File: config.mk
export PLATFORM = ihp-sg13g2
export DESIGN_NAME = rvc_align_buffer
export DESIGN_NICKNAME = d
export VERILOG_FILES = /design/src/rtl/rvc_pkg.sv /design/src/rtl/halfword_fifo.sv /design/src/rtl/rvc_align_buffer.sv
export SDC_FILE = /design/constraint.sdc
export NUM_CORES = 1
export LEC_CHECK = 0
export BUFFER_PORTS_ARGS = -buffer_cell sg13g2_buf_2
export CAP_MARGIN = 10
export CORE_AREA = 18 18 214 178
export DETAILED_ROUTE_END_ITERATION = 6
export DIE_AREA = 0 0 232 196
export PLACE_DENSITY = 0.89
export SLEW_MARGIN = 20
export SYNTH_ARGS = -nofsm -noshare
export SYNTH_HDL_FRONTEND = slang
export SYNTH_SLANG_ARGS = --single-unit
export TNS_END_PERCENT = 50
File: constraint.sdc
create_clock -name clk -period 2.4 [get_ports clk]
set_input_delay 0.36 -clock clk [delete_from_list [all_inputs] [get_ports clk]]
set_output_delay 0.36 -clock clk [all_outputs]
set_load 0.02 [all_outputs]
File: src/rtl/rvc_pkg.sv
// ---------------------------------------------------------------------------
// rvc_pkg
// Shared constants for the RVC instruction alignment buffer.
//   HW_W      : halfword width; the buffer stores and aligns in these units
//   RVC_FULL  : opcode[1:0] value that marks a 32-bit (non-compressed) insn
//   PC_INC_C  : PC step after a compressed instruction
//   PC_INC_F  : PC step after a full 32-bit instruction
//   is_rvc()  : classifies a halfword by its two opcode bits
// ---------------------------------------------------------------------------
package rvc_pkg;

  localparam int unsigned HW_W     = 16;
  localparam logic [1:0]  RVC_FULL = 2'b11;
  localparam int unsigned PC_INC_C = 2;
  localparam int unsigned PC_INC_F = 4;

  // Only the two low opcode bits decide the instruction length.
  function automatic logic is_rvc(input logic [1:0] op);
    return op != RVC_FULL;
  endfunction

endpackage

File: src/rtl/halfword_fifo.sv
// ---------------------------------------------------------------------------
// halfword_fifo
// Circular halfword store with variable push and pop widths (0, 1 or 2
// halfwords per cycle each). Owns the storage, read/write pointers and the
// occupancy count. The caller guarantees it never pushes beyond capacity and
// never pops more than is stored.
// Ports:
//   clk, Rst     : clock, synchronous active-high reset (pointers/count only)
//   i_clear      : synchronous clear of pointers and count (redirect)
//   i_push_n     : number of halfwords to write this cycle
//   i_push_data  : [15:0] goes to wp, [31:16] goes to wp+1
//   i_pop_n      : number of halfwords to retire from the head this cycle
//   o_count      : registered occupancy, 0..DEPTH
//   o_h0, o_h1   : halfwords at rp and rp+1
// ---------------------------------------------------------------------------
module halfword_fifo
  import rvc_pkg::*;
#(
  parameter int DEPTH = 8,
  localparam int AW = $clog2(DEPTH),
  localparam int CW = AW + 1
) (
  input  logic              clk,
  input  logic              Rst,
  input  logic              i_clear,
  input  logic [1:0]        i_push_n,
  input  logic [2*HW_W-1:0] i_push_data,
  input  logic [1:0]        i_pop_n,
  output logic [CW-1:0]     o_count,
  output logic [HW_W-1:0]   o_h0,
  output logic [HW_W-1:0]   o_h1
);

  logic [HW_W-1:0] r_mem [DEPTH];
  logic [AW-1:0]   r_rp;
  logic [AW-1:0]   r_wp;
  logic [CW-1:0]   r_count;
  logic [AW-1:0]   w_wp1;
  logic [AW-1:0]   w_rp1;

  // DEPTH is a power of two, so plain AW-bit addition wraps the ring.
  assign w_wp1 = r_wp + AW'(1);
  assign w_rp1 = r_rp + AW'(1);

  // Storage carries no reset; stale entries are never presented because
  // validity is derived from the count.
  always_ff @(posedge clk) begin
    if (i_push_n != 2'd0) begin
      r_mem[r_wp] <= i_push_data[HW_W-1:0];
    end
    if (i_push_n == 2'd2) begin
      r_mem[w_wp1] <= i_push_data[2*HW_W-1:HW_W];
    end
  end

  always_ff @(posedge clk) begin
    if (Rst || i_clear) begin
      r_rp    <= '0;
      r_wp    <= '0;
      r_count <= '0;
    end else begin
      r_wp    <= r_wp + AW'(i_push_n);
      r_rp    <= r_rp + AW'(i_pop_n);
      r_count <= r_count + CW'(i_push_n) - CW'(i_pop_n);
    end
  end

  assign o_count = r_count;
  assign o_h0    = r_mem[r_rp];
  assign o_h1    = r_mem[w_rp1];

endmodule

File: src/rtl/rvc_align_buffer.sv
// ---------------------------------------------------------------------------
// rvc_align_buffer
// Sits between instruction fetch and decode. Accepts 32-bit fetch words,
// splits them into halfwords and presents one aligned instruction at a time:
// a compressed (16-bit) instruction zero-extended, or a full 32-bit one that
// may straddle two fetch words. Tracks the PC of the presented instruction.
// Ports:
//   clk, Rst        : clock, synchronous active-high reset
//   fetch_valid     : fetch_word is offered
//   fetch_word      : fetched word, low halfword first in program order
//   fetch_ready     : a word offered this cycle is accepted
//   flush           : redirect (branch/trap/trap return); discards contents
//   redirect_addr   : new PC on flush, bit 0 ignored
//   hold            : decode-stage stall; blocks consumption only
//   dec_ready       : decode consumes the presented instruction
//   dec_valid       : ins holds a complete instruction
//   ins             : aligned instruction, zero when dec_valid is low
//   comp_sig        : ins is a compressed instruction
//   pres_addr       : PC of ins
// ---------------------------------------------------------------------------
module rvc_align_buffer
  import rvc_pkg::*;
#(
  parameter int                DEPTH      = 8,
  parameter int                ADDR_W     = 16,
  parameter logic [ADDR_W-1:0] RESET_ADDR = '0
) (
  input  logic              clk,
  input  logic              Rst,
  input  logic              fetch_valid,
  input  logic [31:0]       fetch_word,
  output logic              fetch_ready,
  input  logic              flush,
  input  logic [ADDR_W-1:0] redirect_addr,
  input  logic              hold,
  input  logic              dec_ready,
  output logic              dec_valid,
  output logic [31:0]       ins,
  output logic              comp_sig,
  output logic [ADDR_W-1:0] pres_addr
);

  localparam int            CW        = $clog2(DEPTH) + 1;
  // A whole fetch word needs two free slots.
  localparam logic [CW-1:0] PUSH_MAXC = CW'(DEPTH - 2);

  logic [ADDR_W-1:0] r_pc;
  // Set when a redirect lands on the upper halfword of a fetch word: the
  // next fetch word's low half precedes the target and must be skipped.
  logic              r_drop_low;

  logic [CW-1:0]     w_count;
  logic [HW_W-1:0]   w_h0;
  logic [HW_W-1:0]   w_h1;
  logic              w_head_rvc;
  logic              w_ins_ready;
  logic              w_push;
  logic              w_pop;
  logic [1:0]        w_push_n;
  logic [1:0]        w_pop_n;
  logic [31:0]       w_push_data;
  logic [ADDR_W-1:0] w_redir_pc;
  logic [ADDR_W-1:0] w_pc_step;

  halfword_fifo #(
    .DEPTH (DEPTH)
  ) u_fifo (
    .clk         (clk),
    .Rst         (Rst),
    .i_clear     (flush),
    .i_push_n    (w_push_n),
    .i_push_data (w_push_data),
    .i_pop_n     (w_pop_n),
    .o_count     (w_count),
    .o_h0        (w_h0),
    .o_h1        (w_h1)
  );

  // Space is judged on the registered count; a pop in the same cycle does
  // not make room early.
  assign fetch_ready = ~Rst & ~flush & (w_count <= PUSH_MAXC);

  assign w_head_rvc  = is_rvc(w_h0[1:0]);
  // A full instruction whose upper half has not arrived stays invalid.
  assign w_ins_ready = w_head_rvc ? (w_count >= CW'(1)) : (w_count >= CW'(2));
  assign dec_valid   = w_ins_ready & ~Rst;

  always_comb begin
    ins      = '0;
    comp_sig = 1'b0;
    if (dec_valid) begin
      if (w_head_rvc) begin
        ins      = {16'h0000, w_h0};
        comp_sig = 1'b1;
      end else begin
        ins      = {w_h1, w_h0};
      end
    end
  end

  assign w_push = fetch_valid & fetch_ready;
  assign w_pop  = dec_valid & dec_ready & ~hold & ~flush;

  // With drop_low set only the upper halfword is stored, moved into the
  // slot that lands at wp.
  assign w_push_data = r_drop_low ? {16'h0000, fetch_word[31:16]} : fetch_word;
  assign w_push_n    = w_push ? (r_drop_low ? 2'd1 : 2'd2) : 2'd0;
  assign w_pop_n     = w_pop ? (w_head_rvc ? 2'd1 : 2'd2) : 2'd0;

  assign w_redir_pc = redirect_addr & ~ADDR_W'(1);
  assign w_pc_step  = w_head_rvc ? ADDR_W'(PC_INC_C) : ADDR_W'(PC_INC_F);

  always_ff @(posedge clk) begin
    if (Rst) begin
      r_pc       <= RESET_ADDR;
      r_drop_low <= 1'b0;
    end else if (flush) begin
      r_pc       <= w_redir_pc;
      r_drop_low <= redirect_addr[1];
    end else begin
      if (w_pop) begin
        r_pc <= r_pc + w_pc_step;
      end
      if (w_push) begin
        r_drop_low <= 1'b0;
      end
    end
  end

  assign pres_addr = r_pc;

endmodule

==> results.md, run 1 <==
* Crit-path max FO at 8
* Worst Setup Slack, final at 0.0791 ns
* Leakage at 636 nW
* Worst setup slack after placement at 0.235 ns
* Reg2Reg Depth at 9
* Master cell of the clock root buffer: sg13g2_buf_8
* Hold Path Stages at 3
* Total core area at 31000 um^2
* Sum Neg Setup Slack at 0 ns
* Residual DRC count at 0
* Total power consumption of the routed design at 8.25 mW
* Critical path arrival at 1.96 ns
* Post-detailed-placement half-perimeter wirelength at 37.6 mm
* Areal power density over the cells at 352 nW/um^2
* Count of warnings emitted by yosys at 1
* Starting density of the core at 64.4%
* Max Clock Skew at 0.00566 ns
* Final cell count without fillers at 1605
* Drt first pass iters at 5
* Initial antenna violation count at 0
* Number of ports placed on the die boundary at 105
* RePlAce Congestion at 0.508
* Clock buffer depth at 3
* Period Utilization, post-route at 96.7%
* Number of inserted diodes at 0
* Synth cell types at 36
* Wire per inst at 31.7 um
* Synthesized area at 20000 um^2
* Critical Setup Path Class: reg -> out
* Prevailing post-synth register cell: sg13g2_dfrbpq_1
* Sink Count at 154
* IR Drop Worst-Case VDD at 7.46 mV
* Standard cell area after detailed placement at 21900 um^2
* Leading post-synthesis cells by instance count: sg13g2_dfrbpq_1, sg13g2_nor2_1, sg13g2_nand2_1
* Shortest clock period the worst path allows after layout at 2.32 ns
* Avg Vias per Cell at 6.87
* Height of the chip at 196 um
* Fraction of synthesized cell area taken by the top area cell type at 37.8%
* Top cell type by total area after synthesis: sg13g2_dfrbpq_1
* Wire length of the first global-routing pass at 77.5 mm
* Worst setup SP type: flip-flop
* Final worst hold slack at 0.168 ns
* Endpoint of the lowest-slack register-to-register path: pres_addr[6]
* Most common cell in the netlist: sg13g2_dfrbpq_1
* Number of placed cells counting well taps at 1548
* Setup violations, final at 0
* Hold Crit Start: redirect_addr[14]
* Worst slew margin relative to its limit at 72.1%
* Area enclosed by the die boundary at 45500 um^2
* Clock latency reported for the late side of the worst-skew pair at 0.37 ns
* Max-cap violations at 0
* Actual transition at the worst max-transition pin at 0.699 ns
* Congestion Overflow GR at 0
* Total via count in the routed design at 11000
* Max-slew violation total from the final report at 0
* Number of global-route vias before repair at 10500
* Port Buf Inserts at 102
* Area of all placed cells without fillers at 23400 um^2
* Violated checks: max-fanout violations
* Setup repair after global routing missed its margin: no
* Number of nets in the layout at 1655
* Synthesized instance count at 1274
* Sequential element share of the synthesized area at 37.8%
* Horizontal die dimension at 232 um
* DRT Wirelength at 50.8 mm
* FF+latch count, synth at 154
* Max-fanout violation count at 1
* Post-route antenna net violation count at 0
* FMAX at 431 MHz
* Initial drt markers at 1121
* H-tree depth at 5
* Area added between synthesis and finish at 17.4%
* Req. time, crit path at 2.04 ns
* Hold Violations, Final at 0
* Largest net degree at the start of global routing at 17
* Class of the tightest hold or removal check: in -> reg
* Capturing element type of the critical path: output port
* Source of the worst register-to-register timing path: u_fifo.r_rp[2]
* Clock edge transition at the registers on the reported setup and hold paths at 0.02 ns
* Number of placement rows at 42
* Proportion of layout cells with a drive suffix above 1 at 12.6%
* Global router's overall resource usage at 14.6%
* Status: finished, violations left
* CTS tree: done
* Fin util at 75.6%
* Top area cells in the synthesized netlist: sg13g2_dfrbpq_1, sg13g2_mux4_1, sg13g2_a21oi_1
* Register-to-register setup slack at 0.48 ns
* Min-Delay Endpoint: pres_addr[14]
* Number of tapcells at 0
* CTS buffer count at 49
* Critical path startpoint: u_fifo.r_rp[0]
* Per-instance average area after synthesis at 15.7 um^2
==> report_power, final <==
group | internal, mW | switching (mW)
combinational | 0.527 | 0.564
sequential | 4.00 | 0.268
clock | 1.98 | 0.916
total | 6.51 | 1.75
==> placed cells by master (no fill, tap or decap), types with 7 or more instances in the layout <==
cell	netlist	layout
sg13g2_o21ai_1	65	65
sg13g2_buf_2	32	123
sg13g2_dfrbpq_1	154	151
sg13g2_mux2_1	44	43
sg13g2_or2_1	7	7
sg13g2_buf_16	0	16
sg13g2_mux4_1	63	63
sg13g2_nand3_1	21	21
sg13g2_nor2_1	139	139
sg13g2_nor2_2	7	7
sg13g2_tiehi	1	154
sg13g2_xnor2_1	9	9
sg13g2_nand2_1	134	134
sg13g2_inv_1	49	55
sg13g2_and2_1	12	12
sg13g2_buf_8	8	33
sg13g2_a221oi_1	47	47
sg13g2_nor3_1	24	24
sg13g2_a22oi_1	74	74
sg13g2_nor3_2	9	9
sg13g2_nand2b_1	69	69
sg13g2_buf_1	92	148
sg13g2_nor2b_1	36	36
sg13g2_a21oi_1	131	131
==> per-layer routing <==
metal	wire (um)	global-route usage (%)	vias to the layer above
Metal5	139	0	-
Metal4	4730	1.33	26
Metal3	21800	22.2	748
Metal2	24100	36.6	5050
Metal1	-	-	5203
==> flip-flops by register name, indices dropped and copies added, names as in the netlist <==
name            cells
r_drop_low          1
u_fifo.r_mem      128
u_fifo.r_rp         3
u_fifo.r_wp         3
u_fifo.o_count      4
pres_addr          15
==> final cells by class <==
cell class / count / area (um^2)
Multi-Input combinational cell: 919 / 10700
Fill cell: 1283 / 7580
Sequential cell: 154 / 7550
Timing Repair Buffer: 272 / 2200
Clock buffer: 49 / 1500
Tie cell: 155 / 1120
Inverter: 50 / 278
Clock inverter: 6 / 32.7
==> worst max-delay path by stage <==
stage	end	slack (ns)	depth (start not counted)
after floorplan	ins[25]	0.67	11
after global placement	ins[30]	0.29	11
after detailed placement	ins[24]	0.23	11
after CTS	ins[27]	0.04	7
after global routing	ins[7]	0.006	8
final	ins[23]	0.08	8
==> cell families after synthesis <==
kind of cell    synth area share, %
xor+xnor                      0.800
compound gates                 16.7
mux                            16.0
flops                          37.8
buf+inv                        8.37
simple gates                   20.3
other cells                  0.0727
==> critical path, stage by stage (launching register included) <==
cell             delay (ns)
sg13g2_dfrbpq_2        0.23
sg13g2_buf_1           0.18
sg13g2_buf_1           0.24
sg13g2_buf_2           0.24
sg13g2_mux4_1          0.27
sg13g2_nor2b_1         0.08
sg13g2_a21oi_1         0.17
sg13g2_nor2_1          0.07
sg13g2_buf_2           0.10
==> repair_timing <==
action / CTS / global route
setup endpoints to repair: 24 / 26
resized for setup: 7 / 6
gates cloned: 0 / 0
hold buffers: 0 / 0
setup buffers: 1 / 1
No activity file was read; power rests on OpenSTA's default activity.
==> run 2, diff against run 1 <==
--- a/config.mk
+++ b/config.mk
@@ -7,12 +7,13 @@
 export LEC_CHECK = 0
 export BUFFER_PORTS_ARGS = -buffer_cell sg13g2_buf_2
 export CAP_MARGIN = 10
-export CORE_AREA = 18 18 214 178
+export CORE_AREA = 18 18 210 175
 export DETAILED_ROUTE_END_ITERATION = 6
-export DIE_AREA = 0 0 232 196
+export DIE_AREA = 0 0 228 193
 export PLACE_DENSITY = 0.89
 export SLEW_MARGIN = 20
 export SYNTH_ARGS = -nofsm -noshare
 export SYNTH_HDL_FRONTEND = slang
+export SYNTH_HIERARCHICAL = 1
 export SYNTH_SLANG_ARGS = --single-unit
 export TNS_END_PERCENT = 50
==> results.md, run 2 <==
* Max-fanout violation count at 1 (unchanged)
* Initial antenna violation count at 0 (unchanged)
* Wire length of the first global-routing pass at 62.4 mm (was 77.5 mm)
* Period Utilization, post-route at 95.8% (was 96.7%)
* Shortest clock period the worst path allows after layout at 2.30 ns (was 2.32 ns)
* Clock latency reported for the late side of the worst-skew pair at 0.37 ns (about the same)
* Congestion Overflow GR at 0 (unchanged)
* Horizontal die dimension at 228 um (was 232 um)
* Area added between synthesis and finish at 15.1% (was 17.4%)
* Largest net degree at the start of global routing at 17 (unchanged)
* Fin util at 74.7% (was 75.6%)
* Per-instance average area after synthesis at 18.6 um^2 (was 15.7 um^2)
* Source of the worst register-to-register timing path: u_fifo/o_count[0] (was u_fifo.r_rp[2])
* Area enclosed by the die boundary at 44000 um^2 (was 45500 um^2)
* Worst setup SP type: flip-flop (unchanged)
* Initial drt markers at 701 (was 1121)
* Sequential Power Share at 51.8% (was 51.7%)
* Class of the tightest hold or removal check: in -> reg (unchanged)
* Endpoint of the lowest-slack register-to-register path: u_fifo/r_mem[6][8] (was pres_addr[6])
* FF+latch count, synth at 154 (unchanged)
* Clock buffer depth at 3 (unchanged)
* Fraction of power consumed by combinational cells at 9.8% (was 13.2%)
* Synth cell types at 41 (was 36)
* DRT Wirelength at 41.0 mm (was 50.8 mm)
* Worst slew margin relative to its limit at 81.1% (was 72.1%)
* Post-detailed-placement half-perimeter wirelength at 30.3 mm (was 37.6 mm)
* Clk network pwr share at 38.4% (was 35.1%)
* Leading cell type in the layout, fill and taps excluded: sg13g2_tiehi (unchanged)
* Leakage at 639 nW (was 636 nW)
* Critical Path Sink: ins[28] (was ins[23])
* Prevailing post-synth register cell: sg13g2_dfrbpq_1 (unchanged)
* Switching pwr at 1.39 mW (was 1.75 mW)
* Switching fraction of total power at 18.4% (was 21.2%)
* Proportion of layout cells with a drive suffix above 1 at 17.0% (was 12.6%)
* Largest register FFs at 128 (unchanged)
* Post-CTS repair timing setup buffer count at 0 (was 1)
* Violated checks: max-fanout violations (unchanged)
* Highest-count cells in the layout ignoring fill and taps: sg13g2_tiehi, sg13g2_dfrbpq_1, sg13g2_nand2_1, sg13g2_mux2_1, sg13g2_buf_2 (was sg13g2_tiehi, sg13g2_dfrbpq_1, sg13g2_buf_1, sg13g2_nor2_1, sg13g2_nand2_1)
* Leading post-synthesis cells by instance count: sg13g2_dfrbpq_1, sg13g2_nand2_1, sg13g2_mux2_1 (was sg13g2_dfrbpq_1, sg13g2_nor2_1, sg13g2_nand2_1)
* Starting density of the core at 64.9% (was 64.4%)
* Synthesized instance count at 1035 (was 1274)
* CTS tree: done (unchanged)
* Int Power at 6.14 mW (was 6.51 mW)
* Port Buf Inserts at 102 (unchanged)
* Hold Violations, Final at 0 (unchanged)
* Register-to-register setup slack at 0.15 ns (was 0.48 ns)
* Number of placement rows at 41 (was 42)
* Avg Vias per Cell at 6.52 (was 6.87)
* Global router's overall resource usage at 12.2% (was 14.6%)
* Fraction of synthesized cell area taken by the top area cell type at 39.2% (was 37.8%)
* Biggest register: u_fifo/r_mem (was u_fifo.r_mem)
* Top area cells in the synthesized netlist: sg13g2_dfrbpq_1, sg13g2_mux4_1, sg13g2_mux2_1 (was sg13g2_dfrbpq_1, sg13g2_mux4_1, sg13g2_a21oi_1)
* CTS buffer count at 49 (unchanged)
* Critical path arrival at 1.94 ns (was 1.96 ns)
* Drt first pass iters at 5 (unchanged)
* Max Clock Skew at 0.00600 ns (was 0.00566 ns)
* Setup violations, final at 0 (unchanged)
* Post-route antenna net violation count at 0 (unchanged)
* Number of tapcells at 0 (unchanged)
* Critical path startpoint: u_fifo/r_rp[1] (was u_fifo.r_rp[0])
* Number of global-route vias before repair at 8720 (was 10500)
* RePlAce Congestion at 0.495 (was 0.508)
* Count of warnings emitted by yosys at 4 (was 1)
* Wire per inst at 30.6 um (was 31.7 um)
* Critical Setup Path Class: reg -> out (unchanged)
* Height of the chip at 193 um (was 196 um)
* Total power consumption of the routed design at 7.53 mW (was 8.25 mW)
* FILL cells at 1173 (was 1283)
* IR Drop Worst-Case VDD at 4.26 mV (was 7.46 mV)
* Number of ports placed on the die boundary at 105 (unchanged)
* Total core area at 29700 um^2 (was 31000 um^2)
* Max-cap violations at 0 (unchanged)
* Actual transition at the worst max-transition pin at 0.474 ns (was 0.699 ns)
* Residual DRC count at 0 (unchanged)
* Status: finished, violations left (unchanged)
* Sink Count at 154 (unchanged)
* Number of nets in the layout at 1388 (was 1655)
* Most common cell in the netlist: sg13g2_dfrbpq_1 (unchanged)
* Synthesized area at 19300 um^2 (was 20000 um^2)
* Sequential element share of the synthesized area at 39.2% (was 37.8%)
* Areal power density over the cells at 340 nW/um^2 (was 352 nW/um^2)
* Capturing element type of the critical path: output port (unchanged)
* Master cell of the clock root buffer: sg13g2_buf_8 (unchanged)
* Max-slew violation total from the final report at 0 (unchanged)
* Crit-path max FO at 8 (unchanged)
* H-tree depth at 5 (unchanged)
* FMAX at 435 MHz (was 431 MHz)
* Top cell type by total area after synthesis: sg13g2_dfrbpq_1 (unchanged)
* Total via count in the routed design at 8721 (was 11000)
* Clock edge transition at the registers on the reported setup and hold paths at 0.03 ns (was 0.02 ns)
* Reg2Reg Depth at 10 (was 9)
* Req. time, crit path at 2.04 ns (about the same)
* Final worst hold slack at 0.161 ns (was 0.168 ns)
* Number of inserted diodes at 0 (unchanged)
[run 2: cell count changes after synthesis, sizes merged, moves of 12 or more]
cell	before	now
xnor2	9	21
nor2	146	35
inv	50	17
nor2b	36	60
a221oi	47	3
and2	12	37
nand2b	69	5
buf	149	117
a21oi	132	64
a22oi	74	53
mux2	44	131
[run 2: kinds of logic after synthesis]
kind of cell / synth area share, %
other: 0.113
multiplexers: 25.0
buffers and inverters: 8.67
XOR/XNOR: 1.81
AND/OR/NAND/NOR: 15.2
AO/OA/AOI/OAI: 9.99
flip-flops: 39.2
[run 2: power by group through the flow]
stage	sequential [mW]	clock [mW]	combinational (mW)
6_report	3.90	2.89	0.735
2_1_floorplan	3.88	0	0.599
3_5_place_dp	3.92	0	0.713
3_3_place_gp	3.91	0	0.686
4_1_cts	3.90	2.89	0.722
5_1_grt	3.92	3.02	0.800
[run 2: final cells by class]
cell class,instances,area [um^2],share of cell area [%]
Clock inverter,6,32.7,0.147
Tie cell,155,1120,5.07
Inverter,17,94.3,0.426
Clock buffer,49,1500,6.79
Timing Repair Buffer,213,1820,8.23
Multi-Input combinational cell,744,10000,45.3
Sequential cell,154,7550,34.1
[run 2: worst max-delay path: stages (launching register included)]
cell and delay [ns]:
sg13g2_dfrbpq_2 0.27, sg13g2_buf_1 0.25, sg13g2_buf_2 0.23, sg13g2_buf_2 0.21
sg13g2_mux4_1 0.28, sg13g2_mux2_1 0.12, sg13g2_and2_1 0.09, sg13g2_buf_2 0.10
[run 2: layer usage]
metal	routed length (um)	global-route usage [%]
Metal4	2380	0.394
Metal2	21400	31.4
Metal5	13	0
Metal3	17200	18.7
[run 2: worst min path at each step]
stage | startpoint | to | slack [ns] | cells after the start
final | redirect_addr[5] | pres_addr[5] | 0.16 | 3
after CTS | redirect_addr[5] | pres_addr[5] | 0.15 | 3
after detailed placement | u_fifo/r_mem[5][8] | u_fifo/r_mem[5][8] | 0.29 | 2
after global placement | u_fifo/r_mem[5][3] | u_fifo/r_mem[5][3] | 0.28 | 2
after floorplan | u_fifo/r_mem[0][10] | u_fifo/r_mem[0][10] | 0.27 | 2
after global routing | redirect_addr[5] | pres_addr[5] | 0.16 | 3
[run 2: what timing repair did]
action                                  4_1_cts  5_1_grt
resized for setup                            11        8
hold buffers                                  0        0
endpoints found under the setup margin       27       29
[run 2: per-stage QoR]
stage,instance area (um^2),setup TNS (ns),instances,setup WS [ns]
6_report,22200,0,1338,0.101
5_1_grt,22200,-0.0154,1338,-0.0154
4_1_cts,22200,0,1338,0.0116
3_5_place_dp,20600,0,1283,0.000148
3_3_place_gp,20600,0,1283,0.138
2_1_floorplan,20400,0,1187,0.108
==> run 3, diff against run 2 <==
--- a/config.mk
+++ b/config.mk
@@ -7,9 +7,11 @@
 export LEC_CHECK = 0
 export BUFFER_PORTS_ARGS = -buffer_cell sg13g2_buf_2
 export CAP_MARGIN = 10
-export CORE_AREA = 18 18 210 175
+export CELL_PAD_IN_SITES_DETAIL_PLACEMENT = 2
+export CELL_PAD_IN_SITES_GLOBAL_PLACEMENT = 2
+export CORE_AREA = 18 18 224 227
 export DETAILED_ROUTE_END_ITERATION = 6
-export DIE_AREA = 0 0 228 193
+export DIE_AREA = 0 0 242 245
 export PLACE_DENSITY = 0.89
 export SLEW_MARGIN = 20
 export SYNTH_ARGS = -nofsm -noshare
==> results.md, run 3 (same netlist as run 2, synthesis figures left out) <==
* Congestion Overflow GR at 0 (unchanged)
* Hold Crit Start: redirect_addr[5] (unchanged)
* Critical Setup Path Class: reg -> out (unchanged)
* RePlAce Congestion at 0.483 (was 0.495)
* Setup violations, final at 0 (unchanged)
* Actual transition at the worst max-transition pin at 0.509 ns (was 0.474 ns)
* Max-cap violations at 0 (unchanged)
* Cell Chain, Critical Path: buf_2 -> buf_1 -> buf_2 -> buf_4 -> mux4_1 -> mux2_1 -> and2_1 -> buf_2 (was buf_1 -> buf_2 -> buf_2 -> mux4_1 -> mux2_1 -> and2_1 -> buf_2)
* Residual DRC count at 0 (unchanged)
* Worst slew margin relative to its limit at 79.7% (was 81.1%)
* Largest net degree at the start of global routing at 17 (unchanged)
* H-tree depth at 5 (unchanged)
* Period Utilization, post-route at 94.6% (was 95.8%)
* Global router's overall resource usage at 12.4% (was 12.2%)
* Final worst hold slack at 0.181 ns (was 0.161 ns)
* Worst Setup Slack, final at 0.129 ns (was 0.101 ns)
* Number of tapcells at 0 (unchanged)
* Post-detailed-placement half-perimeter wirelength at 38.2 mm (was 30.3 mm)
* Shortest clock period the worst path allows after layout at 2.27 ns (was 2.30 ns)
* Wire length of the first global-routing pass at 82.1 mm (was 62.4 mm)
* Total via count in the routed design at 9146 (was 8721)
* DRT Wirelength at 55.9 mm (was 41.0 mm)
* Source of the worst register-to-register timing path: u_fifo/o_count[1] (was u_fifo/o_count[0])
* Status: finished, violations left (unchanged)
* IR Drop Worst-Case VDD at 4.64 mV (was 4.26 mV)
* Max-slew violation total from the final report at 0 (unchanged)
* Proportion of layout cells with a drive suffix above 1 at 17.7% (was 17.0%)
* Initial drt markers at 615 (was 701)
* Area added between synthesis and finish at 16.2% (was 15.1%)
* Highest-count cells in the layout ignoring fill and taps: sg13g2_tiehi, sg13g2_dfrbpq_1, sg13g2_nand2_1, sg13g2_buf_2, sg13g2_mux2_1 (was sg13g2_tiehi, sg13g2_dfrbpq_1, sg13g2_nand2_1, sg13g2_mux2_1, sg13g2_buf_2)
* Master cell of the clock root buffer: sg13g2_buf_8 (unchanged)
* FMAX at 440 MHz (was 435 MHz)
* Final cell count without fillers at 1354 (was 1338)
* Wire per inst at 41.3 um (was 30.6 um)
* Most used cell along the critical path: sg13g2_buf_2 (unchanged)
* CTS tree: done (unchanged)
* Number of placed cells counting well taps at 1296 (was 1283)
* Metal4 layer usage reported by global route at 0.783% (was 0.394%)
* Leakage at 1380 nW (was 639 nW)
* Class of the tightest hold or removal check: in -> reg (unchanged)
* Max Clock Skew at 0.00760 ns (was 0.00600 ns)
* Initial antenna violation count at 0 (unchanged)
* Crit-path max FO at 8 (unchanged)
* Worst setup slack after placement at -0.0571 ns (was 0.000148 ns)
* Critical-path cell with the highest stage delay: sg13g2_dfrbpq_2 (was sg13g2_mux4_1)
* Port Buf Inserts at 102 (unchanged)
* Setup repair after global routing missed its margin: yes
* Height of the chip at 245 um (was 193 um)
* Total core area at 42700 um^2 (was 29700 um^2)
* Violated checks: max-fanout violations (unchanged)
* Areal power density over the cells at 343 nW/um^2 (was 340 nW/um^2)
* Clock edge transition at the registers on the reported setup and hold paths at 0.03 ns (about the same)
* Area enclosed by the die boundary at 59300 um^2 (was 44000 um^2)
* Biggest register: u_fifo/r_mem (unchanged)
* Metal2 Usage GRT at 31.9% (was 31.4%)
* FILL cells at 2624 (was 1173)
* Horizontal die dimension at 242 um (was 228 um)
* Worst setup SP type: flip-flop (unchanged)
* Drt first pass iters at 5 (unchanged)
* Largest register FFs at 128 (unchanged)
* Critical path startpoint: u_fifo/r_rp[1] (unchanged)
* Slowest Stage Delay on Critical Path at 0.25 ns (was 0.28 ns)
* Sum Neg Setup Slack at 0 ns (unchanged)
* CTS buffer count at 49 (unchanged)
* Cts-stage hold buffer count at 0 (unchanged)
* Fin util at 52.4% (was 74.7%)
* Number of ports placed on the die boundary at 105 (unchanged)
* Number of inserted diodes at 0 (unchanged)
* Leading cell type in the layout, fill and taps excluded: sg13g2_tiehi (unchanged)
* Most Used Layer, Global Route: Metal2 (unchanged)
* Avg Vias per Cell at 6.75 (was 6.52)
* Metal3 usage in global routing at 18.3% (was 18.7%)
* Post-route antenna net violation count at 0 (unchanged)
* Sink Count at 154 (unchanged)
* Req. time, crit path at 2.04 ns (about the same)
* Max-fanout violation count at 1 (unchanged)
* Number of nets in the layout at 1404 (was 1388)
* Clock latency reported for the late side of the worst-skew pair at 0.38 ns (was 0.37 ns)
* Starting density of the core at 45.1% (was 64.9%)
* Critical path arrival at 1.91 ns (was 1.94 ns)
* Number of global-route vias before repair at 9924 (was 8720)
* Clock buffer depth at 3 (unchanged)
* Hold Violations, Final at 0 (unchanged)
* Capturing element type of the critical path: output port (unchanged)
* Number of placement rows at 55 (was 41)
-- run 3: worst max-delay path: cells and delay by family (launching register included) --
family	cells	cell delay [ns]
flops	1	0.25
simple gates	1	0.07
mux	2	0.37
buf+inv	5	0.84
-- run 3: what timing repair did --
action                                  4_1_cts  5_1_grt
pin swaps                                     2        2
setup buffers                                 2        1
gates resized for setup                      16       14
endpoints found under the setup margin       31       45
-- run 3: where the power goes --
group	switching, mW	internal, mW
Combinational	0.407	0.400
Sequential	0.158	3.76
Clock	0.972	1.99
-- run 3: area by class of cell --
cell class              instances  area [um^2]  area share, %
clock buffers                  49         1500           6.72
tie cells                     155         1120           5.03
clock inverters                 6         32.7          0.146
multi-input cells             744        10000           44.9
flip-flops and latches        154         7550           33.7
inverters                      17         94.3          0.422
repair buffers                229         2030           9.09
-- run 3: per-stage QoR --
step                power [mW]  cell area (um^2)
global route              7.91             22400
detailed placement        4.69             20700
CTS                       7.68             22300
floorplan                 4.48             20400
finish                    7.69             22400
global placement          4.64             20700
-- run 3: path summary, 6_finish.rpt --
kind                    endpoint  slack (ns)  cells past startpoint
max                       ins[6]        0.13                      8
min                 pres_addr[5]        0.18                      3
max reg2reg  u_fifo/r_mem[7][14]        0.23                     12
min reg2reg  u_fifo/r_mem[0][13]        0.31                      2
-- run 3: per-layer routing --
metal   wire [um]  vias to the layer above  share of wire (%)
Metal1          -                     4344                  -
Metal2      29700                     4480                 53
Metal3      23300                      317                 42
Metal5         24                        -              0.043
Metal4       2870                        5                5.1
